==> src/rtl/fft_pkg.sv <==
`default_nettype none
// ============================================================================
// Module      : fft_pkg
// Description : Shared FFT definitions: default sample width / point count,
//               frame-buffer state encoding and an index bit-reversal helper.
// Revision    : 1.0 - initial release
// ============================================================================
package fft_pkg;

   localparam int FFT_WIDTH  = 8;
   localparam int FFT_POINTS = 8;

   typedef enum logic [0:0] {
      ST_FILL = 1'b0,
      ST_FULL = 1'b1
   } fb_state_t;

   // Reverses the low nbits of index; used for decimation-in-time ordering.
   function automatic int unsigned bitrev(input int unsigned index,
                                          input int unsigned nbits);
      int unsigned r;
      r = 0;
      for (int unsigned b = 0; b < nbits; b++) begin
         r = (r << 1) | ((index >> b) & 32'd1);
      end
      return r;
   endfunction

endpackage : fft_pkg
`default_nettype wire

==> src/rtl/fft_frame_buffer.sv <==
`default_nettype none
// ============================================================================
// Module      : fft_frame_buffer
// Description : Collects DEPTH serial samples into a parallel frame for the
//               butterfly stage, with valid/ready handshakes on both sides.
//               Define FFT_BITREV_EN for bit-reversed output slot order.
// Revision    : 1.0 - initial release
// ============================================================================
module fft_frame_buffer
   import fft_pkg::*;
#(
   parameter int WIDTH = FFT_WIDTH,
   parameter int DEPTH = FFT_POINTS
) (
   input  logic                         clk,
   input  logic                         rst_n,
   input  logic                         flush,
   input  logic [WIDTH-1:0]             in_data,
   input  logic                         in_valid,
   output logic                         in_ready,
   output logic [WIDTH*DEPTH-1:0]       frame_data,
   output logic                         frame_valid,
   input  logic                         frame_ready,
   output logic [$clog2(DEPTH+1)-1:0]   fill_count
);

   localparam int c_LOG2 = $clog2(DEPTH);
   localparam int c_CW   = $clog2(DEPTH + 1);
   localparam logic [c_CW-1:0] c_LAST = c_CW'(DEPTH - 1);

   fb_state_t          r_state;
   logic [c_CW-1:0]    r_fill_count;
   logic [WIDTH-1:0]   r_slot [DEPTH];

   logic               w_frame_valid;
   logic               w_in_ready;
   logic               w_sample_acc;
   logic [c_LOG2-1:0]  w_wr_idx;

   assign w_frame_valid = (r_state == ST_FULL);
   assign w_in_ready    = !w_frame_valid || frame_ready;
   assign w_sample_acc  = in_valid && w_in_ready;
   assign w_wr_idx      = r_fill_count[c_LOG2-1:0];

   always_ff @(posedge clk or negedge rst_n) begin
      if (!rst_n) begin
         r_state      <= ST_FILL;
         r_fill_count <= '0;
         for (int i = 0; i < DEPTH; i++) begin
            r_slot[i] <= '0;
         end
      end else if (flush) begin
         r_state      <= ST_FILL;
         r_fill_count <= '0;
         for (int i = 0; i < DEPTH; i++) begin
            r_slot[i] <= '0;
         end
      end else begin
         case (r_state)
            ST_FILL: begin
               if (w_sample_acc) begin
                  r_slot[w_wr_idx] <= in_data;
                  r_fill_count     <= r_fill_count + 1'b1;
                  if (r_fill_count == c_LAST) begin
                     r_state <= ST_FULL;
                  end
               end
            end
            ST_FULL: begin
               // In FULL a sample can only be accepted alongside the frame release.
               if (frame_ready) begin
                  r_state <= ST_FILL;
                  if (in_valid) begin
                     r_slot[0]    <= in_data;
                     r_fill_count <= c_CW'(1);
                  end else begin
                     r_fill_count <= '0;
                  end
               end
            end
            default: begin
               r_state      <= ST_FILL;
               r_fill_count <= '0;
            end
         endcase
      end
   end

   for (genvar k = 0; k < DEPTH; k++) begin : g_slot
`ifdef FFT_BITREV_EN
      localparam int unsigned c_SRC = bitrev(k, c_LOG2);
`else
      localparam int unsigned c_SRC = k;
`endif
      assign frame_data[k*WIDTH +: WIDTH] = r_slot[c_SRC];
   end

   assign in_ready    = w_in_ready;
   assign frame_valid = w_frame_valid;
   assign fill_count  = r_fill_count;

endmodule : fft_frame_buffer
`default_nettype wire
==> config.mk <==
export PLATFORM = asap7
export DESIGN_NAME = fft_frame_buffer
export DESIGN_NICKNAME = d
export VERILOG_FILES = /design/src/rtl/fft_pkg.sv /design/src/rtl/fft_frame_buffer.sv
export SDC_FILE = /design/constraint.sdc
export NUM_CORES = 1
export LEC_CHECK = 0
export BUFFER_PORTS_ARGS = -buffer_cell BUFx2_ASAP7_75t_R
export CAP_MARGIN = 20
export CORE_MARGIN = 0.75
export CORE_UTILIZATION = 45
export CORNER = TC
export DETAILED_ROUTE_END_ITERATION = 8
export HOLD_SLACK_MARGIN = 12.0
export PLACE_DENSITY = 0.69
export SLEW_MARGIN = 25
export SYNTH_ARGS = -nofsm -noshare
export SYNTH_HDL_FRONTEND = slang
export SYNTH_SLANG_ARGS = --single-unit
==> constraint.sdc <==
# times in ps, capacitances in fF
create_clock -name clk -period 270 [get_ports clk]
set_input_delay 81 -clock clk [delete_from_list [all_inputs] [get_ports clk]]
set_output_delay 81 -clock clk [all_outputs]
set_load 2 [all_outputs]
Word-level counts from Yosys, hierarchy flattened
Cells that the tools add are included.

word-level totals
  register bits after elaboration = 69
  input bits = 13
  output and inout port bits = 70
  logic and storage cells = 47

cells by class
  add/subtract/negate cells = 1
  magnitude comparators = 2
  eq/ne operators = 5
  multiplexer cells = 19
  bitwise gates (word level) = 2
  reduce and logical (&&, ||, !) cells = 8

operators with widths
  cell                   count
  $mux W64               2
  $bwmux W64             1
  $mux W56               1
  $demux W8 S3           1
  $mux W8                3
  $pmux W8 S2            1
  $mux W4                3
  $ne A3 B3 Y1 const B   3
  $pmux W4 S2            1
  $mux W1                5
  $add A4 B1 Y4 const B  1
  $eq A4 B3 Y1 const B   1
  $ge A4 B4 Y1 const B   1
  $lt A4 B1 Y1 const B   1
  $not A3 Y4             1
  $reduce_and A2 Y1      2
  $reduce_and A3 Y1      1
  $logic_and A1 B1 Y1    2
  $ne A2 B2 Y1 const B   1
  $pmux W1 S2            1
  $reduce_bool A2 Y1     1
  $logic_not A1 Y1       1
  $logic_or A1 B1 Y1     1
  $not A1 Y1             1

Depth between registers and ports, before layout
Gate-level depths: netlist (run 1).

  word-level depth = 9
  depth in mapped cells = 5
  depth with buffers taken out = 3

Worst setup path after synthesis (run 1)
No wires, ideal clock.

  kind = input to register
  from = input port flush
  to = register r_slot (netlist bit frame_data[44])
  library setup time = 21.2 ps
  arrival = 208.9 ps
  data required time = 248.8 ps
  slack = 40.0 ps
  stages on the path = 5
  path buffers = 2
  cells stage by stage = BUFx2 -> INVx2 -> BUFx3 -> AND3x1 -> AO32x2

on the way
  cells in the longest elaborated chain, start to end = 2
  elaborated cells on any way between the ends = 4
  classes of those cells = eq/ne (1); mux (1); reduce/logical (2)

ends and longest elaborated chain
  element                                                              RTL line                RTL
  start: declaration                                                   fft_frame_buffer.sv:17  input logic flush,
  $ne A2 B2 Y1 (no source line) or $reduce_bool A2 Y1 (tied branches)  n/a
  $reduce_and A2 Y1 (no source line)                                   n/a
  end signal: indexed assignment                                       fft_frame_buffer.sv:62  r_slot[w_wr_idx] <= in_data;
  end: declaration                                                     fft_frame_buffer.sv:33  logic [WIDTH-1:0] r_slot [DEPTH];

Parallel ways exist; a longest one is shown, timed or not.
A chain may end at the register's enable or synchronous reset.

Worst setup path after layout (run 1)
  from = register r_state, in the netlist frame_valid
  to = output port frame_valid

RTL lines
  element                   RTL line                RTL
  start: declaration        fft_frame_buffer.sv:31  fb_state_t r_state;
  start signal: assignment  fft_frame_buffer.sv:47  r_state <= ST_FILL;
  start signal: assignment  fft_frame_buffer.sv:53  r_state <= ST_FILL;
  start signal: assignment  fft_frame_buffer.sv:65  r_state <= ST_FULL;
  end: declaration          fft_frame_buffer.sv:22  output logic frame_valid,

No word-level cell between the ends.

==> qor.yml, run 1 <==
floorplanning:
  num_io_pins: 83
  start_util_pct: 45.74
  core_area_um2: 105.8
  die_w_um: 11.87
  die_h_um: 11.87
  die-area_um2: 140.9
  rows: 38
logic_synthesis:
  synth_seq_cells: 69
  post-synth-top-count-cell: "INVx1"
  synth_area_per_cell_um2: 0.1567
  ys_types: 34
  synth_top_area_share_pct: 54.04
  ys.flop_type: "DFFASRHQNx1"
  async_flop_share_pct: 100.0
  ys_seq_area_share_pct: 54.04
  synth_area_um2: 48.41
  yosysWarnings: 1
  synth_area_leaders: "DFFASRHQNx1 54%, OAI22x1 7.2%, AO32x1 7.2%, INVx1 6.8%, AO221x1 2.7%"
  synth_common_cells: "75 x INVx1, 69 x DFFASRHQNx1, 30 x AO32x1, 24 x OAI22x1, 14 x AND3x1"
  synth_top_cell_by_area: "DFFASRHQNx1"
  synthCells: 309
placed_design:
  place_ws_ps: 18.47
  place_area_um2: 58.74
  place_congestion: 0.5468
  io_buffers: 82
  dp_hpwl_um: 791.9
worst_setup_path:
  worst-path-stages: 3
  crit_chain: "BUFx3, INVx2, BUFx3"
  critPathLaunchType: "flop"
  required_ps: 189
  crit_buf_inv: 3
  cpMostUsedCell: "BUFx3"
  cp_top_family: "flip-flops"
  slowest_stage: "DFFASRHQNx1"
  end_kind: "primary output"
  cp_max_fo: 3
  reg2regPathDepth: 5
  cpPeakStageDelay_ps: 75
  crit_type: "flop to primary output"
  cp.arrival_ps: 197
final_layout:
  final_area_um2: 61.35
  multi_input_area_um2: 16.59
  area_growth_syn_to_layout_pct: 26.75
  num_antenna_cells: 0
  final_nets: 488
  fill_cells: 594
  drive_gt1_share_pct: 30.00
  ff_latch_area_um2: 26.16
flow_run:
  maxCapViolations: 0
clocking:
  cts_max_path_buffers: 2
  cts_buffers: 9
  cts-htree-levels: 3
  cts.sinks: 69
  insertion_delay_ps: 65
  path_clk_slew_ps: 35
  postCtsHoldBufs: 0
  clock-root-buffer: "BUFx2"
  cts_tree: "built"
power_and_ir_drop:
  p_leak_nw: 42.72
  ir_drop_mv: 3.379
  p_per_area_mw_per_mm2: 7047
  power_mw: 0.4324
detailed_routing:
  avgRoutedWirePerCell_um: 2.032
  final_antenna_net_count: 0
  route.m3.wl_um: 554
  drc_errors: 0
  drt_iter0_markers: 112
  vias_per_cell: 6.894
  drt-m2-wl_um: 389
  vias: 3833
  top_layer: "M5"
  wl_m4_um: 142
  firstDrtPassIters: 4
  routed_wl_um: 1130
sta:
  slew_viol_final: 0
  grt_setup_unrepaired: "true"
  worst_slew_margin_rel_pct: 55.09
  hold_viol_final: 0
  setup_tns_ps: -13.32
  min_period_ps: 278.3
  setup_viol: 2
  worst_pin_slew_ps: 143.7
  period_share_pct: 103.1
  fin_skew_ps: 6.019
  max_freq_mhz: 3593
  setup_ws_ps: -8.285
status:
  violations: "negative setup slack"
  status: "finished, violations left"
global_route:
  grt_pass1_wl_um: 1776
  overflow: 0
  grt_start_max_net_pins: 70
  grt_util_all_layers_pct: 10.19
  grt_pass1_vias: 3435
worst_hold_path:
  hp-class: "primary input to asynchronous set/reset pin"
per-layer routing:
| layer | vias to the layer above | track usage (%) |
|---|---|---|
| M7 | - | 0 |
| M6 | 0 | 0 |
| M5 | 0 | 3.408 |
| M4 | 53 | 3.869 |
| M3 | 331 | 19.51 |
| M2 | 2106 | 23.68 |
| M1 | 1343 | - |
worst register-to-register path: cells and delay by family, from the launching register on:
family	cells	stage delay, ps
simple gates	1	35
flops	1	73
buf+inv	2	54
compound gates	2	95
layout make-up:
cell class / instances / share of cell area, %
tie cells: 69 / 4.919
clock inverters: 3 / 0.4040
repair buffers: 106 / 13.62
flip-flops and latches: 69 / 42.63
inverters: 81 / 6.060
well taps: 76 / 3.612
clock buffers: 13 / 1.711
multi-input cells: 139 / 27.04
cell families after synthesis:
kind of cell,Yosys count,synth area share [%]
buffers and inverters,100,11.60
flip-flops,69,54.04
AND/OR/NAND/NOR,61,12.23
other,1,0.09036
AO/OA/AOI/OAI,78,22.05
where the power goes:
group | internal [mW] | leakage, nW | switching, mW
Clock | 0.0614 | 1.34 | 0.106
Combinational | 0.0268 | 31.5 | 0.0559
Sequential | 0.178 | 9.83 | 0.00427
Total | 0.266 | 42.7 | 0.166
final timing paths:
path | from | end | slack (ps)
max in group asynchronous | rst_n | frame_data[28]$_DFFE_PN0P_ | 187
min | rst_n | frame_data[10]$_DFFE_PN0P_ | 35
min in group clk | in_data[3] | frame_data[3]$_DFFE_PN0P_ | 42
min reg2reg | frame_data[14]$_DFFE_PN0P_ | frame_data[14]$_DFFE_PN0P_ | 56
max reg2reg | fill_count[1]$_DFFE_PN0P_ | frame_data[1]$_DFFE_PN0P_ | 7
max | frame_valid$_DFF_PN0_ | frame_valid | -8
cells in the final DEF, fill, tap and decap left out, drive strengths merged:
master / instances
BUF: 119
INV: 84
DFFASRHQN: 69
TIEHI: 69
AO32: 32
OAI22: 24
AND3: 14
OR3: 11
NOR2: 10
AND4: 9
AO221: 9
NAND2: 6
AND2: 3
AO31: 3
OR4: 2
OR5: 2
AOI211: 2
AO21: 2
OA211: 2
OR2: 1
NOR3: 1
OA21: 1
NAND3: 1
OAI21: 1
AOI221: 1
OA31: 1
AND5: 1
sequential cells by signal (all words and copies together) (netlist names):
name	flops
fill_count	4
frame_data	64
frame_valid	1
per-stage QoR:
step	utilization, %	instances	hold WS, ps
2_1_floorplan	-	377	55.36
3_3_place_gp	55.51	527	57.39
3_5_place_dp	55.51	527	57.67
4_1_cts	57.51	550	39.06
5_1_grt	57.98	556	34.61
6_report	57.98	556	34.90
timing repair:
item | 4_1_cts | 5_1_grt
setup endpoints to repair | 6 | 7
setup buffers | 7 | 8
resized for setup | 11 | 5
pin swaps | 1 | 1
(Power assumes the default switching activity.)
==> run 2, diff against run 1 <==
- SETUP_SLACK_MARGIN: default -> 2.0
==> run 2 against run 1 <==
Against the previous run: the flow still finishes with violations (negative setup slack); highest routed layer unchanged; setup slack worse by 1.2 ps; first-iteration DRC count grew 1.8%; clock skew is 0.86 ps higher; largest cell class unchanged; cell area up 1.1%.
==> qor.yml, run 2 (synthesized netlist as in run 1, its figures left out) <==
worst_setup_path:
  critPathLaunchType: "flop"
  crit_buf_inv: 3  # unchanged
  cp.arrival_ps: 199  # about the same
  required_ps: 189  # about the same
  cp_top_family: "flip-flops"
  end_kind: "primary output"
  cpMostUsedCell: "BUFx3"
  cp_max_fo: 3  # unchanged
  crit_type: "flop to primary output"
  cpPeakStageDelay_ps: 76  # about the same
  slowest_stage: "DFFASRHQNx1"
  crit_chain: "BUFx3, INVx2, BUFx3"
sta:
  setup_viol: 2  # unchanged
  hold_viol_final: 0  # unchanged
  slew_viol_final: 0  # unchanged
  min_period_ps: 279.5  # +1.223 ps
  grt_setup_unrepaired: "true"
  fin_skew_ps: 6.874  # +0.8558 ps
  setup_tns_ps: -15.27  # -1.954 ps
  worst_pin_slew_ps: 150.5  # +6.800 ps
  worst_slew_margin_rel_pct: 52.97  # -2.1 points
  period_share_pct: 103.5  # +0.45 points
  setup_ws_ps: -9.509  # -1.223 ps
  max_freq_mhz: 3578  # -0.44%
  whs_ps: 34.92  # +0.01570 ps
detailed_routing:
  avgRoutedWirePerCell_um: 2.025  # -0.36%
  route.m3.wl_um: 558  # +0.72%
  wl_m4_um: 131  # -7.7%
  vias: 3824  # -0.23%
  drt_iter0_markers: 114  # +1.8%
  drt-m2-wl_um: 400  # +2.8%
  final_antenna_net_count: 0  # unchanged
  routed_wl_um: 1134  # +0.35%
  vias_per_cell: 6.829  # -0.95%
  drc_errors: 0  # unchanged
  firstDrtPassIters: 4  # unchanged
floorplanning:
  die_w_um: 11.87  # unchanged
  rows: 38  # unchanged
  die_h_um: 11.87  # unchanged
  num_io_pins: 83  # unchanged
  core_area_um2: 105.8  # unchanged
  start_util_pct: 45.74  # unchanged
  die-area_um2: 140.9  # unchanged
status:
  violations: "negative setup slack"
  status: "finished, violations left"
power_and_ir_drop:
  p_per_area_mw_per_mm2: 7030  # -0.25%
  ir_drop_mv: 3.404  # +0.76%
  p_leak_nw: 44.51  # +4.2%
placed_design:
  dp_hpwl_um: 791.9  # unchanged
  place_ws_ps: 18.47  # unchanged
  io_buffers: 82  # unchanged
  place_congestion: 0.5468  # unchanged
clocking:
  cts_buffers: 9  # unchanged
  insertion_delay_ps: 65  # about the same
  cts.sinks: 69  # unchanged
  clock-root-buffer: "BUFx2"
  cts-htree-levels: 3  # unchanged
  cts_tree: "built"
  postCtsHoldBufs: 0  # unchanged
  path_clk_slew_ps: 35  # about the same
  cts_max_path_buffers: 2  # unchanged
global_route:
  grt_util_all_layers_pct: 10.20  # +0.015 points
  grt_pass1_vias: 3445  # +0.29%
  grt_start_max_net_pins: 70  # unchanged
  overflow: 0  # unchanged
  grt_pass1_wl_um: 1779  # +0.17%
final_layout:
  fin_util_pct: 58.64  # +0.66 points
  area_growth_syn_to_layout_pct: 28.19
  final_nets: 492  # +0.82%
  drive_gt1_share_pct: 30.79  # +0.79 points
  layout_commonest_cell: "BUFx2"
  largest_reg_flops: 64  # unchanged
  final_cell_mix: "88 x BUFx2, 73 x INVx1, 69 x DFFASRHQNx1, 69 x TIEHIx1, 30 x AO32x1"
  num_antenna_cells: 0  # unchanged
flow_run:
  maxCapViolations: 0  # unchanged
worst_hold_path:
  hp-class: "primary input to asynchronous set/reset pin"
[run 2: changes by cell type in the layout (fill, tap and decap cells not counted)]
cell	before	now
INVx1	74	73
BUFx2	89	88
BUFx3	25	26
INVx2	5	4
BUFx6f	3	7
INVx5	0	2
[run 2: layout make-up]
class | count | area [um^2]
Sequential cell | 69 | 26.16
Tie cell | 69 | 3.018
Tap cell | 76 | 2.216
Clock buffer | 13 | 1.050
Multi-Input combinational cell | 139 | 16.59
Inverter | 81 | 3.820
Timing Repair Buffer | 110 | 8.952
Fill cell | 587 | 43.77
Clock inverter | 3 | 0.2479
[run 2: per-layer routing]
layer	part of all wire (%)	vias to the layer above	track usage [%]
M2	35	2118	23.70
M5	3.8	0	3.408
M1	-	1351	-
M4	12	56	3.869
M7	0	-	0
M6	0	0	0
M3	49	299	19.56
[run 2: stage by stage]
stage / cell area, um^2 / power (mW) / instances
floorplan: 51.38 / 0.2451 / 377
global placement: 58.74 / 0.2662 / 527
detailed placement: 58.74 / 0.2666 / 527
CTS: 60.97 / 0.4325 / 551
global route: 62.05 / 0.4523 / 560
finish: 62.05 / 0.4362 / 560
[run 2: timing repair]
item / in CTS / in global routing
pin swaps: 1 / 1
setup buffers: 8 / 9
gates cloned: 0 / 0
setup endpoints to repair: 6 / 10
resized for setup: 13 / 14
[run 2: where the power goes]
| part | internal, mW | switching (mW) |
|---|---|---|
| Sequential | 0.178 | 0.00414 |
| Clock | 0.0614 | 0.107 |
| Combinational | 0.0291 | 0.0569 |
[run 2: final timing paths]
kind / startpoint / endpoint / slack [ps] / cells past startpoint
setup reg to reg: fill_count[0]$_DFFE_PN0P_ / frame_data[1]$_DFFE_PN0P_ / 12 / 5
hold / removal: rst_n / frame_data[10]$_DFFE_PN0P_ / 35 / 2
hold reg to reg: frame_data[14]$_DFFE_PN0P_ / frame_data[14]$_DFFE_PN0P_ / 56 / 1
min in group clk: in_data[3] / frame_data[3]$_DFFE_PN0P_ / 41 / 2
max in group asynchronous: rst_n / frame_data[28]$_DFFE_PN0P_ / 184 / 2
setup / recovery: frame_valid$_DFF_PN0_ / frame_valid / -10 / 3
